File: src/rtl/alu_result_pkg.sv
`default_nettype none
// ============================================================================
//  Module      : alu_result_pkg
//  Description : Shared widths, op encoding and entry record for the ALU
//                result queue.
//  Revision    : 1.0 - initial release
// ============================================================================
package alu_result_pkg;

    localparam int DATA_W_DEFAULT = 32;
    localparam int DEPTH_DEFAULT  = 4;

    localparam logic [3:0] OP_P_FREDKIN  = 4'd0;
    localparam logic [3:0] OP_Q_FREDKIN  = 4'd1;
    localparam logic [3:0] OP_R_FREDKIN  = 4'd2;
    localparam logic [3:0] OP_P_PERES    = 4'd3;
    localparam logic [3:0] OP_Q_PERES    = 4'd4;
    localparam logic [3:0] OP_R_PERES    = 4'd5;
    localparam logic [3:0] OP_ADD        = 4'd6;
    localparam logic [3:0] OP_XOR        = 4'd7;
    localparam logic [3:0] OP_AND        = 4'd8;
    localparam logic [3:0] OP_OR         = 4'd9;
    localparam logic [3:0] OP_LAST_LEGAL = 4'd9;

    // Per-entry side information; data is held separately so its width can
    // follow the queue's DATA_W parameter.
    typedef struct packed {
        logic [3:0] op;
        logic       zero;
        logic       err;
    } entry_tag_t;

    typedef struct packed {
        logic [DATA_W_DEFAULT-1:0] data;
        entry_tag_t                tag;
    } entry_t;

    function automatic logic op_is_legal(input logic [3:0] op);
        return (op <= OP_LAST_LEGAL);
    endfunction

endpackage
`default_nettype wire

File: src/rtl/alu_result_mux.sv
`default_nettype none
// ============================================================================
//  Module      : alu_result_mux
//  Description : Selects one of ten ALU result buses by op and flags
//                zero / illegal-op.
//  Revision    : 1.0 - initial release
// ============================================================================
module alu_result_mux
    import alu_result_pkg::*;
#(
    parameter int DATA_W = DATA_W_DEFAULT
) (
    input  logic [3:0]        op,
    input  logic [DATA_W-1:0] p_fredkin,
    input  logic [DATA_W-1:0] q_fredkin,
    input  logic [DATA_W-1:0] r_fredkin,
    input  logic [DATA_W-1:0] p_peres,
    input  logic [DATA_W-1:0] q_peres,
    input  logic [DATA_W-1:0] r_peres,
    input  logic [DATA_W-1:0] add_result,
    input  logic [DATA_W-1:0] xor_result,
    input  logic [DATA_W-1:0] and_result,
    input  logic [DATA_W-1:0] or_result,
    output logic [DATA_W-1:0] data,
    output logic              zero,
    output logic              err
);

    logic [DATA_W-1:0] w_sel;

    always_comb begin
        w_sel = '0;
        case (op)
            OP_P_FREDKIN: w_sel = p_fredkin;
            OP_Q_FREDKIN: w_sel = q_fredkin;
            OP_R_FREDKIN: w_sel = r_fredkin;
            OP_P_PERES:   w_sel = p_peres;
            OP_Q_PERES:   w_sel = q_peres;
            OP_R_PERES:   w_sel = r_peres;
            OP_ADD:       w_sel = add_result;
            OP_XOR:       w_sel = xor_result;
            OP_AND:       w_sel = and_result;
            OP_OR:        w_sel = or_result;
            default:      w_sel = '0;
        endcase
    end

    // An illegal op carries data 0 but must not be reported as a zero result.
    assign err  = !op_is_legal(op);
    assign data = w_sel;
    assign zero = !err && (w_sel == '0);

endmodule
`default_nettype wire

File: src/rtl/alu_result_queue.sv
`default_nettype none
// ============================================================================
//  Module      : alu_result_queue
//  Description : Circular FIFO of selected ALU results with op, zero and
//                illegal-op tags plus accept / error counters.
//  Revision    : 1.0 - initial release
// ============================================================================
module alu_result_queue
    import alu_result_pkg::*;
#(
    parameter int DATA_W = DATA_W_DEFAULT,
    parameter int DEPTH  = DEPTH_DEFAULT
) (
    input  logic                       clk,
    input  logic                       rst,
    input  logic                       in_valid,
    output logic                       in_ready,
    input  logic [3:0]                 in_op,
    input  logic [DATA_W-1:0]          p_fredkin,
    input  logic [DATA_W-1:0]          q_fredkin,
    input  logic [DATA_W-1:0]          r_fredkin,
    input  logic [DATA_W-1:0]          p_peres,
    input  logic [DATA_W-1:0]          q_peres,
    input  logic [DATA_W-1:0]          r_peres,
    input  logic [DATA_W-1:0]          add_result,
    input  logic [DATA_W-1:0]          xor_result,
    input  logic [DATA_W-1:0]          and_result,
    input  logic [DATA_W-1:0]          or_result,
    output logic                       out_valid,
    input  logic                       out_ready,
    output logic [DATA_W-1:0]          out_data,
    output logic [3:0]                 out_op,
    output logic                       out_zero,
    output logic                       out_err,
    output logic [$clog2(DEPTH):0]     count,
    output logic [15:0]                accept_cnt,
    output logic [15:0]                err_cnt
);

    localparam int              c_AW   = $clog2(DEPTH);
    localparam int              c_CW   = c_AW + 1;
    localparam logic [c_CW-1:0] c_FULL = c_CW'(DEPTH);

    logic [DATA_W-1:0] r_data [DEPTH];
    entry_tag_t        r_tag  [DEPTH];

    logic [c_AW-1:0]   r_wr_ptr;
    logic [c_AW-1:0]   r_rd_ptr;
    logic [c_CW-1:0]   r_count;
    logic [15:0]       r_accept_cnt;
    logic [15:0]       r_err_cnt;

    logic [DATA_W-1:0] w_mux_data;
    logic              w_mux_zero;
    logic              w_mux_err;
    logic              w_push;
    logic              w_pop;
    entry_tag_t        w_head_tag;

    alu_result_mux #(
        .DATA_W (DATA_W)
    ) u_mux (
        .op         (in_op),
        .p_fredkin  (p_fredkin),
        .q_fredkin  (q_fredkin),
        .r_fredkin  (r_fredkin),
        .p_peres    (p_peres),
        .q_peres    (q_peres),
        .r_peres    (r_peres),
        .add_result (add_result),
        .xor_result (xor_result),
        .and_result (and_result),
        .or_result  (or_result),
        .data       (w_mux_data),
        .zero       (w_mux_zero),
        .err        (w_mux_err)
    );

    // Handshake flags depend on registered occupancy only.
    assign in_ready  = (r_count != c_FULL);
    assign out_valid = (r_count != '0);
    assign w_push    = in_valid && in_ready;
    assign w_pop     = out_valid && out_ready;

    // Storage has no reset; the pointers alone define which entries are live.
    always_ff @(posedge clk) begin
        if (w_push) begin
            r_data[r_wr_ptr] <= w_mux_data;
            r_tag[r_wr_ptr]  <= '{op: in_op, zero: w_mux_zero, err: w_mux_err};
        end
    end

    always_ff @(posedge clk) begin
        if (rst) begin
            r_wr_ptr     <= '0;
            r_rd_ptr     <= '0;
            r_count      <= '0;
            r_accept_cnt <= '0;
            r_err_cnt    <= '0;
        end else begin
            if (w_push) begin
                r_wr_ptr     <= r_wr_ptr + c_AW'(1);
                r_accept_cnt <= r_accept_cnt + 16'd1;
                if (w_mux_err && (r_err_cnt != 16'hFFFF)) begin
                    r_err_cnt <= r_err_cnt + 16'd1;
                end
            end
            if (w_pop) begin
                r_rd_ptr <= r_rd_ptr + c_AW'(1);
            end
            case ({w_push, w_pop})
                2'b10:   r_count <= r_count + c_CW'(1);
                2'b01:   r_count <= r_count - c_CW'(1);
                default: r_count <= r_count;
            endcase
        end
    end

    assign w_head_tag = r_tag[r_rd_ptr];

    assign out_data   = out_valid ? r_data[r_rd_ptr] : '0;
    assign out_op     = out_valid ? w_head_tag.op    : 4'd0;
    assign out_zero   = out_valid && w_head_tag.zero;
    assign out_err    = out_valid && w_head_tag.err;

    assign count      = r_count;
    assign accept_cnt = r_accept_cnt;
    assign err_cnt    = r_err_cnt;

endmodule
`default_nettype wire

File: config.mk
export PLATFORM = asap7
export DESIGN_NAME = alu_result_queue
export DESIGN_NICKNAME = d
export VERILOG_FILES = /design/src/rtl/alu_result_pkg.sv /design/src/rtl/alu_result_mux.sv /design/src/rtl/alu_result_queue.sv
export SDC_FILE = /design/constraint.sdc
export NUM_CORES = 1
export LEC_CHECK = 0
export ABC_AREA = 1
export BUFFER_PORTS_ARGS = -buffer_cell BUFx2_ASAP7_75t_R
export CAP_MARGIN = 0
export CELL_PAD_IN_SITES_DETAIL_PLACEMENT = 0
export CELL_PAD_IN_SITES_GLOBAL_PLACEMENT = 2
export CORE_MARGIN = 1
export CORE_UTILIZATION = 34
export CORNER = TC
export CTS_CLUSTER_DIAMETER = 20
export DETAILED_ROUTE_END_ITERATION = 8
export PLACE_DENSITY_LB_ADDON = 0.1
export SYNTH_ARGS = -nofsm -noshare
export SYNTH_HDL_FRONTEND = slang
export SYNTH_SLANG_ARGS = --single-unit
File: constraint.sdc
# times in ps, capacitances in fF
create_clock -name clk -period 424 [get_ports clk]
set_input_delay 21.2 -clock clk [delete_from_list [all_inputs] [get_ports clk]]
set_output_delay 21.2 -clock clk [all_outputs]
set_load 10 [all_outputs]
==> results of run 1 <==
==> through the flow <==
stage                 util  hold WS [ps]  power, W  area, sq um  std cells
CTS                 0.4125       0.04410  0.002576        238.7       2152
finish              0.4145        -2.002  0.002561        239.9       2168
global placement    0.3952         52.70  0.001993        228.7       2097
global route        0.4145       0.02504  0.002646        239.9       2168
detailed placement  0.3952         53.24  0.001994        228.7       2097
floorplan                -         30.43  0.001798        198.2       1589
==> power by group through the flow <==
stage | sequential (W) | clock (W) | combinational, W
final | 0.000998 | 0.000585 | 0.000978
after global routing | 0.00101 | 0.000612 | 0.00102
after CTS | 0.000999 | 0.000593 | 0.000984
after floorplan | 0.00101 | 0 | 0.000792
after global placement | 0.00102 | 0 | 0.000976
after detailed placement | 0.00102 | 0 | 0.000978
==> layer usage <==
metal  track usage  routed length (um)  vias up
M1               -                   -     6118
M2          0.2502                2592     8174
M3          0.1919                2610      821
M4         0.06585                 720      237
M5         0.04134                 344        8
M6               0                   0        2
M7               0                   1        -
==> cell usage in the layout (no fill, tap or decap), types with 3 or more instances in the layout <==
cell / instances
BUFx2: 441
AO21x1: 306
NOR2x1: 244
NAND3x1: 230
DFFHQNx1: 192
NAND2x1: 184
INVx1: 71
AOI21x1: 67
AND3x1: 54
OAI21x1: 23
AND2x2: 22
BUFx3: 21
AOI22x1: 19
BUFx16f: 16
BUFx6f: 16
NOR3x1: 13
OA21x2: 11
NOR2x2: 8
BUFx10: 6
INVx2: 5
XOR2x2: 5
AND4x1: 4
OR2x2: 3
INVx8: 3
INVx6: 3
BUFx24: 3
==> state kept, by name (all words and copies together), names as in the netlist, named ones only <==
signal / flops
accept_cnt: 16
count: 3
err_cnt: 16
r_data: 128
r_rd_ptr: 2
r_tag: 24
r_wr_ptr: 2
==> cells by family (layout without fill, tap and decap cells) <==
family / count (synthesis) / after routing
buffers and inverters: 195 / 596
AO/OA/AOI/OAI: 429 / 429
AND/OR/NAND/NOR: 767 / 767
XOR/XNOR: 5 / 5
flip-flops: 193 / 193
==> cell type report <==
type,count,share of cell area
multi-input cells,1201,0.5345
flip-flops and latches,193,0.2347
repair buffers,485,0.1593
clock buffers,20,0.02528
well taps,178,0.02164
inverters,79,0.01513
clock inverters,12,0.009482
==> critical path: stages, from the launching register on <==
cell      delay [ps]
DFFHQNx2          61
INVx2             43
BUFx6f            48
AO21x1            33
AO21x1            24
AOI21x1           16
BUFx2             46
==> worst paths after layout <==
path | startpoint | to | depth (start not counted)
min | p_fredkin[11] | r_data[0][11] | 5
min reg2reg | err_cnt[5] | err_cnt[5] | 1
max | register | out_data[23] | 6
max reg2reg | count[0] | r_tag[1][3] | 8
==> impl_metrics.toml, run 1 <==
[run_status]
status = "finished, violations left"
violations = "negative hold slack"

[detailed_routing]
num_vias = 15360
postRouteWirelength_um = 6270
avgRoutedWirePerCell_um = 2.892
via_per_inst = 7.085
drt_iter0_drc = 243
drc_errors = 0
drtPass1Iterations = 4
ant_nets = 0

[pwr]
clkPwrFrac = 0.229
p_switching_w = 0.0009421
ir_drop_mv = 3.757
combinationalPowerShare = 0.382
powerDensity_mw_per_mm2 = 10680
seq_power_share = 0.390
p_int_w = 0.001619
sw_frac_of_total = 0.3679
power.leakage_nw = 202.9

[synthesis]
synth_area_sq_um = 198.2
synthSimpleGateAreaFrac = 0.4330
synth_ff_type = "DFFHQNx1"
seq_area_frac_synth = 0.2840
synth_common_cells = "306 x AO21x1, 244 x NOR2x1, 230 x NAND3x1"
avgSynthCellArea_sq_um = 0.1247
yosysTopAreaCellShare = 0.2840
synth_compound_area_frac = 0.2100
synth_cell_types = 31
synth_comb_area_leader = "simple AND/OR/NAND/NOR gates"
synthAdderAreaFrac = 0
synth_area_leaders = "DFFHQNx1 28%, NAND3x1 19%, AO21x1 14%"
yosysWarnings = 1
syn_inst = 1589
synthArstFlopShare = 0
synth_top_cell_by_area = "DFFHQNx1"
syn_nets = 1917
synth.most_common_cell = "AO21x1"
synth_xor_area_frac = 0.004046
ys_seq_elements = 193

[placed_design]
place_congestion = 0.5804
dp_hpwl_um = 4876
port_buffers = 402
dp_worst_setup_slack_ps = 12.74

[worst_setup_path]
worstSetupStartpointType = "register"
crit_type = "reg -> out"
crit_required_ps = 403
crit_arrival_ps = 371
crit_path_max_fanout = 38
crit_path_end_kind = "output pin"
r2r_slack_ps = 49

[sta]
setup_tns_ps = 0
timing.final.crit_share = 0.9247
final_hold_viol_count = 4
finalCriticalPeriod_ps = 392.1
maxSlewViolCount = 0
final.setup_skew_ps = 13.48
max_freq_mhz = 2551
slew_headroom = 0.1628
setup_ws_ps = 31.95
rsz0062_at_grt = "no"
setup_violations = 0
fin_hold_ws_ps = -2.002
worst_pin_slew_ps = 267.9

[clock_tree]
cts_root_buf = "BUFx8"
clkLatencyLatePin_ps = 84
cts_tree = "done"
clk_path_buf_depth = 2
htree_levels = 4
clock-sinks = 193
cts_resized = 0
cts_buffers = 17
cts_setup_buffers = 0
ctsHoldBuffers = 23
path_clk_slew_ps = 17

[layout]
syn2layout_area_growth_pct = 21.05
multi_input_area_sq_um = 128.2
fin_nets = 2305
regArea_sq_um = 56.29
drive_gt1_frac = 0.2910
diodes = 0
nFillCells = 3043

[floorplanning]
start_util = 0.3424
row_count = 89
io-pin-count = 403
design.core.area_sq_um = 578.7
fp.dieH_um = 26.14
die-area_sq_um = 683.4
fp.dieW_um = 26.14

[global_routing]
grt_pass1_wl_um = 9008
grt_usage = 0.1108
grt_pass1_vias = 14570
overflow = 0
grt_max_degree = 97

[min_path]
hold_class = "in -> reg"

[run]
max_cap_violations = 0
(Power assumes the default switching activity.)
==> inputs of run 2 (changes only) <==
Settings changed: CELL_PAD_IN_SITES_GLOBAL_PLACEMENT 2 to 1, CORE_UTILIZATION 34 to 37, CTS_CLUSTER_DIAMETER 20 to unset.
==> run 2 against run 1 <==
Compared with the run above: the run now ends clean; die area shrank 7.5%; non-clock buffer count shrank 21; worst hold slack gained 3.4 ps; total power grew 0.91%; clock power grew 3.9%; final cell count shrank 1.4%; clock skew shrank 1.9 ps; critical path type unchanged; largest power group unchanged.
==> impl_metrics.toml, run 2 (synthesis gave the netlist of run 1 again) <==
[sta]
setup_tns_ps = 0
rsz0062_at_grt = "no"
worst_pin_slew_ps = 271.5
final_hold_viol_count = 0
maxSlewViolCount = 0
timing.final.crit_share = 0.9578
max_freq_mhz = 2462
setup_ws_ps = 17.91
finalCriticalPeriod_ps = 406.1
setup_violations = 0
final.setup_skew_ps = 11.58
slew_headroom = 0.1514

[worst_setup_path]
crit_type = "reg -> out"
crit_slowest_cell = "BUFx3"
r2r_start = "err_cnt[1]"
path_buf_inv = 2
crit_arrival_ps = 385
crit_path_max_fanout = 76
slowest_delay_ps = 77
rr_worst_depth = 12
r2r_slack_ps = 42
worstSetupStartpointType = "register"
crit_path_cell_trace = "BUFx3 > AO21x1 > AO21x1 > AOI21x1 > BUFx2"
crit_family = "buffers and inverters"
crit_path_end_kind = "output pin"
r2r-end = "err_cnt[14]"
cp_common_cell = "AO21x1"
crit_required_ps = 403

[placed_design]
dp_hpwl_um = 4702
port_buffers = 402
dp_worst_setup_slack_ps = 40.61
place_congestion = 0.5828

[detailed_routing]
drc_errors = 0
route.m3.wl_um = 2604
m2_length_um = 2447
postRouteWirelength_um = 5970
dr_wl_m4_um = 652
drt_iter0_drc = 230
num_vias = 15350
via_per_inst = 7.183
ant_nets = 0
drtPass1Iterations = 4
avgRoutedWirePerCell_um = 2.794

[layout]
top_register = "r_data"
final_cell_mix = "420 x BUFx2, 306 x AO21x1, 244 x NOR2x1"
multi_input_area_sq_um = 128.2
syn2layout_area_growth_pct = 19.73
diodes = 0
largest_reg_flops = 128
nFillCells = 2861
reg_top3 = "r_data (128), r_tag (24)"
regArea_sq_um = 56.29
final_common_cell = "BUFx2"
drive_gt1_frac = 0.2827
fin_nets = 2284

[floorplanning]
io-pin-count = 403
fp.dieH_um = 25.14
design.core.area_sq_um = 530.4
row_count = 85
die-area_sq_um = 632.1
start_util = 0.3736
fp.dieW_um = 25.14

[clock_tree]
clkLatencyLatePin_ps = 84
cts_setup_buffers = 0
cts_resized = 0
clock-sinks = 193
cts_root_buf = "BUFx8"
htree_levels = 4
path_clk_slew_ps = 15
cts_tree = "done"
cts_buffers = 17
clk_path_buf_depth = 2

[global_routing]
grt_usage = 0.1122
grt_pass1_wl_um = 8749
grt_max_degree = 96
overflow = 0
grt_pass1_vias = 14480

[min_path]
hold-path-endpoint = "r_data[1][26]"
hold_class = "in -> reg"
min-delay-start = "p_peres[26]"
hold_depth = 4

[pwr]
power.leakage_nw = 200.7
powerDensity_mw_per_mm2 = 10890
ir_drop_mv = 4.826

[run]
max_cap_violations = 0

[run_status]
status = "completed"
==> run 2: worst max-delay path by stage <==
stage | to | slack (ps) | cells past startpoint
floorplan | err_cnt[12] | 54 | 12
global placement | r_tag[1][1] | 45 | 12
detailed placement | r_tag[0][1] | 41 | 12
CTS | out_data[9] | 18 | 5
global route | out_data[9] | 2 | 5
finish | out_data[9] | 18 | 5
==> run 2: cell type report <==
type,count,share of cell area
Clock buffer,23,0.03072
Clock inverter,7,0.002827
Inverter,79,0.01530
Multi-Input combinational cell,1201,0.5404
Sequential cell,193,0.2372
Tap cell,170,0.02089
Timing Repair Buffer,464,0.1526
==> run 2: power by group <==
| group | internal (W) | switching (W) | leakage [nW] |
|---|---|---|---|
| combinational | 0.000413 | 0.000564 | 144 |
| sequential | 0.000877 | 0.000122 | 43.9 |
| clock | 0.000379 | 0.000230 | 12.4 |
==> run 2: metrics by stage <==
| stage | total power, W | utilization | instances | hold WS (ps) | cell area (sq um) |
|---|---|---|---|---|---|
| floorplan | 0.001798 | - | 1589 | 30.43 | 198.2 |
| global placement | 0.001996 | 0.4299 | 2089 | 52.87 | 228.0 |
| detailed placement | 0.001997 | 0.4299 | 2089 | 53.65 | 228.0 |
| CTS | 0.002603 | 0.4468 | 2133 | 1.413 | 237.0 |
| global route | 0.002665 | 0.4473 | 2137 | 0.2912 | 237.3 |
| finish | 0.002584 | 0.4473 | 2137 | 1.393 | 237.3 |
==> run 2: timing repair <==
action	4_1_cts	5_1_grt
setup endpoints to repair	0	0
endpoints found under the hold margin	33	8
hold buffers	14	4
==> run 2: per-layer routing <==
layer / vias up / share of wire / global-route usage
M4: 200 / 0.11 / 0.05852
M2: 8237 / 0.41 / 0.2524
M5: 0 / 0.045 / 0.03634
M7: - / 0 / 0
M1: 6074 / - / -
M6: 0 / 0 / 0
M3: 839 / 0.44 / 0.2050
==> run 2: worst register-to-register path: cells and delay by family (launching register included) <==
kind                   cells  stage delay [ps]
and+or+nand+nor            7              203
buffers and inverters      3               73
DFF                        1               65
AOI/OAI and AO/OA          2               31
==> inputs of run 3 (changes only) <==
Settings changed: RECOVER_POWER set to 25.
==> run 3 against run 2 <==
Compared with the run above: die area did not move; fmax rose by 0.30%; core utilization barely moved; count of clock-buffer cells in the layout did not move; worst hold slack improved by 0.073 ps; total power barely moved; clock skew fell by 0.18 ps; critical path type unchanged; worst setup slack improved by 1.2 ps.
==> impl_metrics.toml, run 3 (synthesis gave the netlist of run 1 again) <==
[layout]
final_cell_mix = "424 x BUFx2, 306 x AO21x1, 244 x NOR2x1"
diodes = 0
fin_nets = 2284
largest_reg_flops = 128
nFillCells = 2866
fin_area_sq_um = 237.1
top_register = "r_data"
fin_cells = 2137
syn2layout_area_growth_pct = 19.63
reg_top3 = "r_data (128), r_tag (24)"
final_common_cell = "BUFx2"
drive_gt1_frac = 0.2822

[sta]
final_hold_viol_count = 0
timing.final.crit_share = 0.9549
finalCriticalPeriod_ps = 404.9
setup_tns_ps = 0
setup_violations = 0
slew_headroom = 0.09408
final.setup_skew_ps = 11.40
worst_pin_slew_ps = 289.9
max_freq_mhz = 2470
maxSlewViolCount = 0
rsz0062_at_grt = "no"

[clock_tree]
cts_buffers = 17
clkLatencyLatePin_ps = 84
path_clk_slew_ps = 15
clock-sinks = 193
cts_tree = "done"
clk_path_buf_depth = 2
htree_levels = 4
cts_root_buf = "BUFx8"

[placed_design]
place_inst = 2089
postPlaceCellArea_sq_um = 228.0
port_buffers = 402
place_congestion = 0.5828
dp_hpwl_um = 4702

[detailed_routing]
postRouteWirelength_um = 5966
drc_errors = 0
ant_nets = 0
drtPass1Iterations = 4
drt_iter0_drc = 230
avgRoutedWirePerCell_um = 2.792
num_vias = 15340
via_per_inst = 7.177

[global_routing]
grt_pass1_wl_um = 8749
grt_usage = 0.1122
overflow = 0
grt_pass1_vias = 14480
grt_max_degree = 96

[worst_setup_path]
crit_path_end_kind = "output pin"
worstSetupStartpointType = "register"
crit_arrival_ps = 384
rr_worst_depth = 12
crit_type = "reg -> out"
r2r_slack_ps = 42
r2r_start = "err_cnt[1]"
crit_path_max_fanout = 76
crit_required_ps = 403
r2r-end = "err_cnt[14]"

[floorplanning]
die-area_sq_um = 632.1
fp.dieW_um = 25.14
start_util = 0.3736
fp.dieH_um = 25.14
row_count = 85
design.core.area_sq_um = 530.4
io-pin-count = 403

[min_path]
min-delay-start = "p_peres[26]"
hold-path-endpoint = "r_data[1][26]"
hold_depth = 4
hold_class = "in -> reg"

[run]
max_cap_violations = 0

[pwr]
power.total_w = 0.002582
power.leakage_nw = 200.1
ir_drop_mv = 4.828
powerDensity_mw_per_mm2 = 10890

[run_status]
status = "completed"
## run 3: area by class of cell
class                   instances  area, sq um  area share
clock buffers                  23        7.290     0.03075
clock inverters                 7       0.6707    0.002829
inverters                      79        3.601     0.01519
multi-input cells            1201        128.2      0.5408
flip-flops and latches        193        56.29      0.2375
well taps                     170        4.957     0.02091
repair buffers                464        36.04      0.1520
## run 3: how the worst max path moves through the flow
| stage | from | end | slack (ps) | depth (start not counted) |
|---|---|---|---|---|
| 3_3_place_gp | in_op[3] | r_tag[1][1] | 45 | 12 |
| 5_1_grt | register | out_data[9] | 2 | 5 |
| 6_report | register | out_data[9] | 19 | 5 |
| 4_1_cts | register | out_data[9] | 18 | 5 |
| 2_1_floorplan | err_cnt[1] | err_cnt[12] | 54 | 12 |
| 3_5_place_dp | in_op[3] | r_tag[0][1] | 41 | 12 |
## run 3: repair_timing
| item | 4_1_cts | 5_1_grt |
|---|---|---|
| endpoints found under the hold margin | 33 | 8 |
| setup buffers | 0 | 0 |
| setup endpoints to repair | 0 | 0 |
| gates resized for setup | 0 | 0 |
| hold buffers | 14 | 4 |
## run 3: through the flow
stage	worst slack, ps	util	hold WS, ps
floorplan	54.13	-	30.43
detailed placement	40.61	0.4299	53.65
global route	2.097	0.4469	0.2912
finish	19.12	0.4469	1.466
global placement	44.65	0.4299	52.87
CTS	18.17	0.4468	1.413
## run 3: per-layer routing
| layer | vias to the layer above | wire [um] | global-route usage |
|---|---|---|---|
| M4 | 199 | 652 | 0.05852 |
| M5 | 0 | 266 | 0.03634 |
| M7 | - | 0 | 0 |
| M1 | 6074 | - | - |
| M6 | 0 | 0 | 0 |
| M3 | 842 | 2601 | 0.2050 |
| M2 | 8222 | 2446 | 0.2524 |
## run 3: worst max-delay path, stage by stage (launching register included)
cell,delay (ps)
DFFHQNx2,62
BUFx3,77
AO21x1,46
AO21x1,25
AOI21x1,19
BUFx2,44
## run 3: power breakdown
group / leakage, nW / switching (W) / total [W] / internal (W)
Clock: 12.4 / 0.000229 / 0.000608 / 0.000379
Combinational: 144 / 0.000563 / 0.000976 / 0.000412
Sequential: 43.9 / 0.000122 / 0.000999 / 0.000877
Total: 200 / 0.000914 / 0.00258 / 0.00167
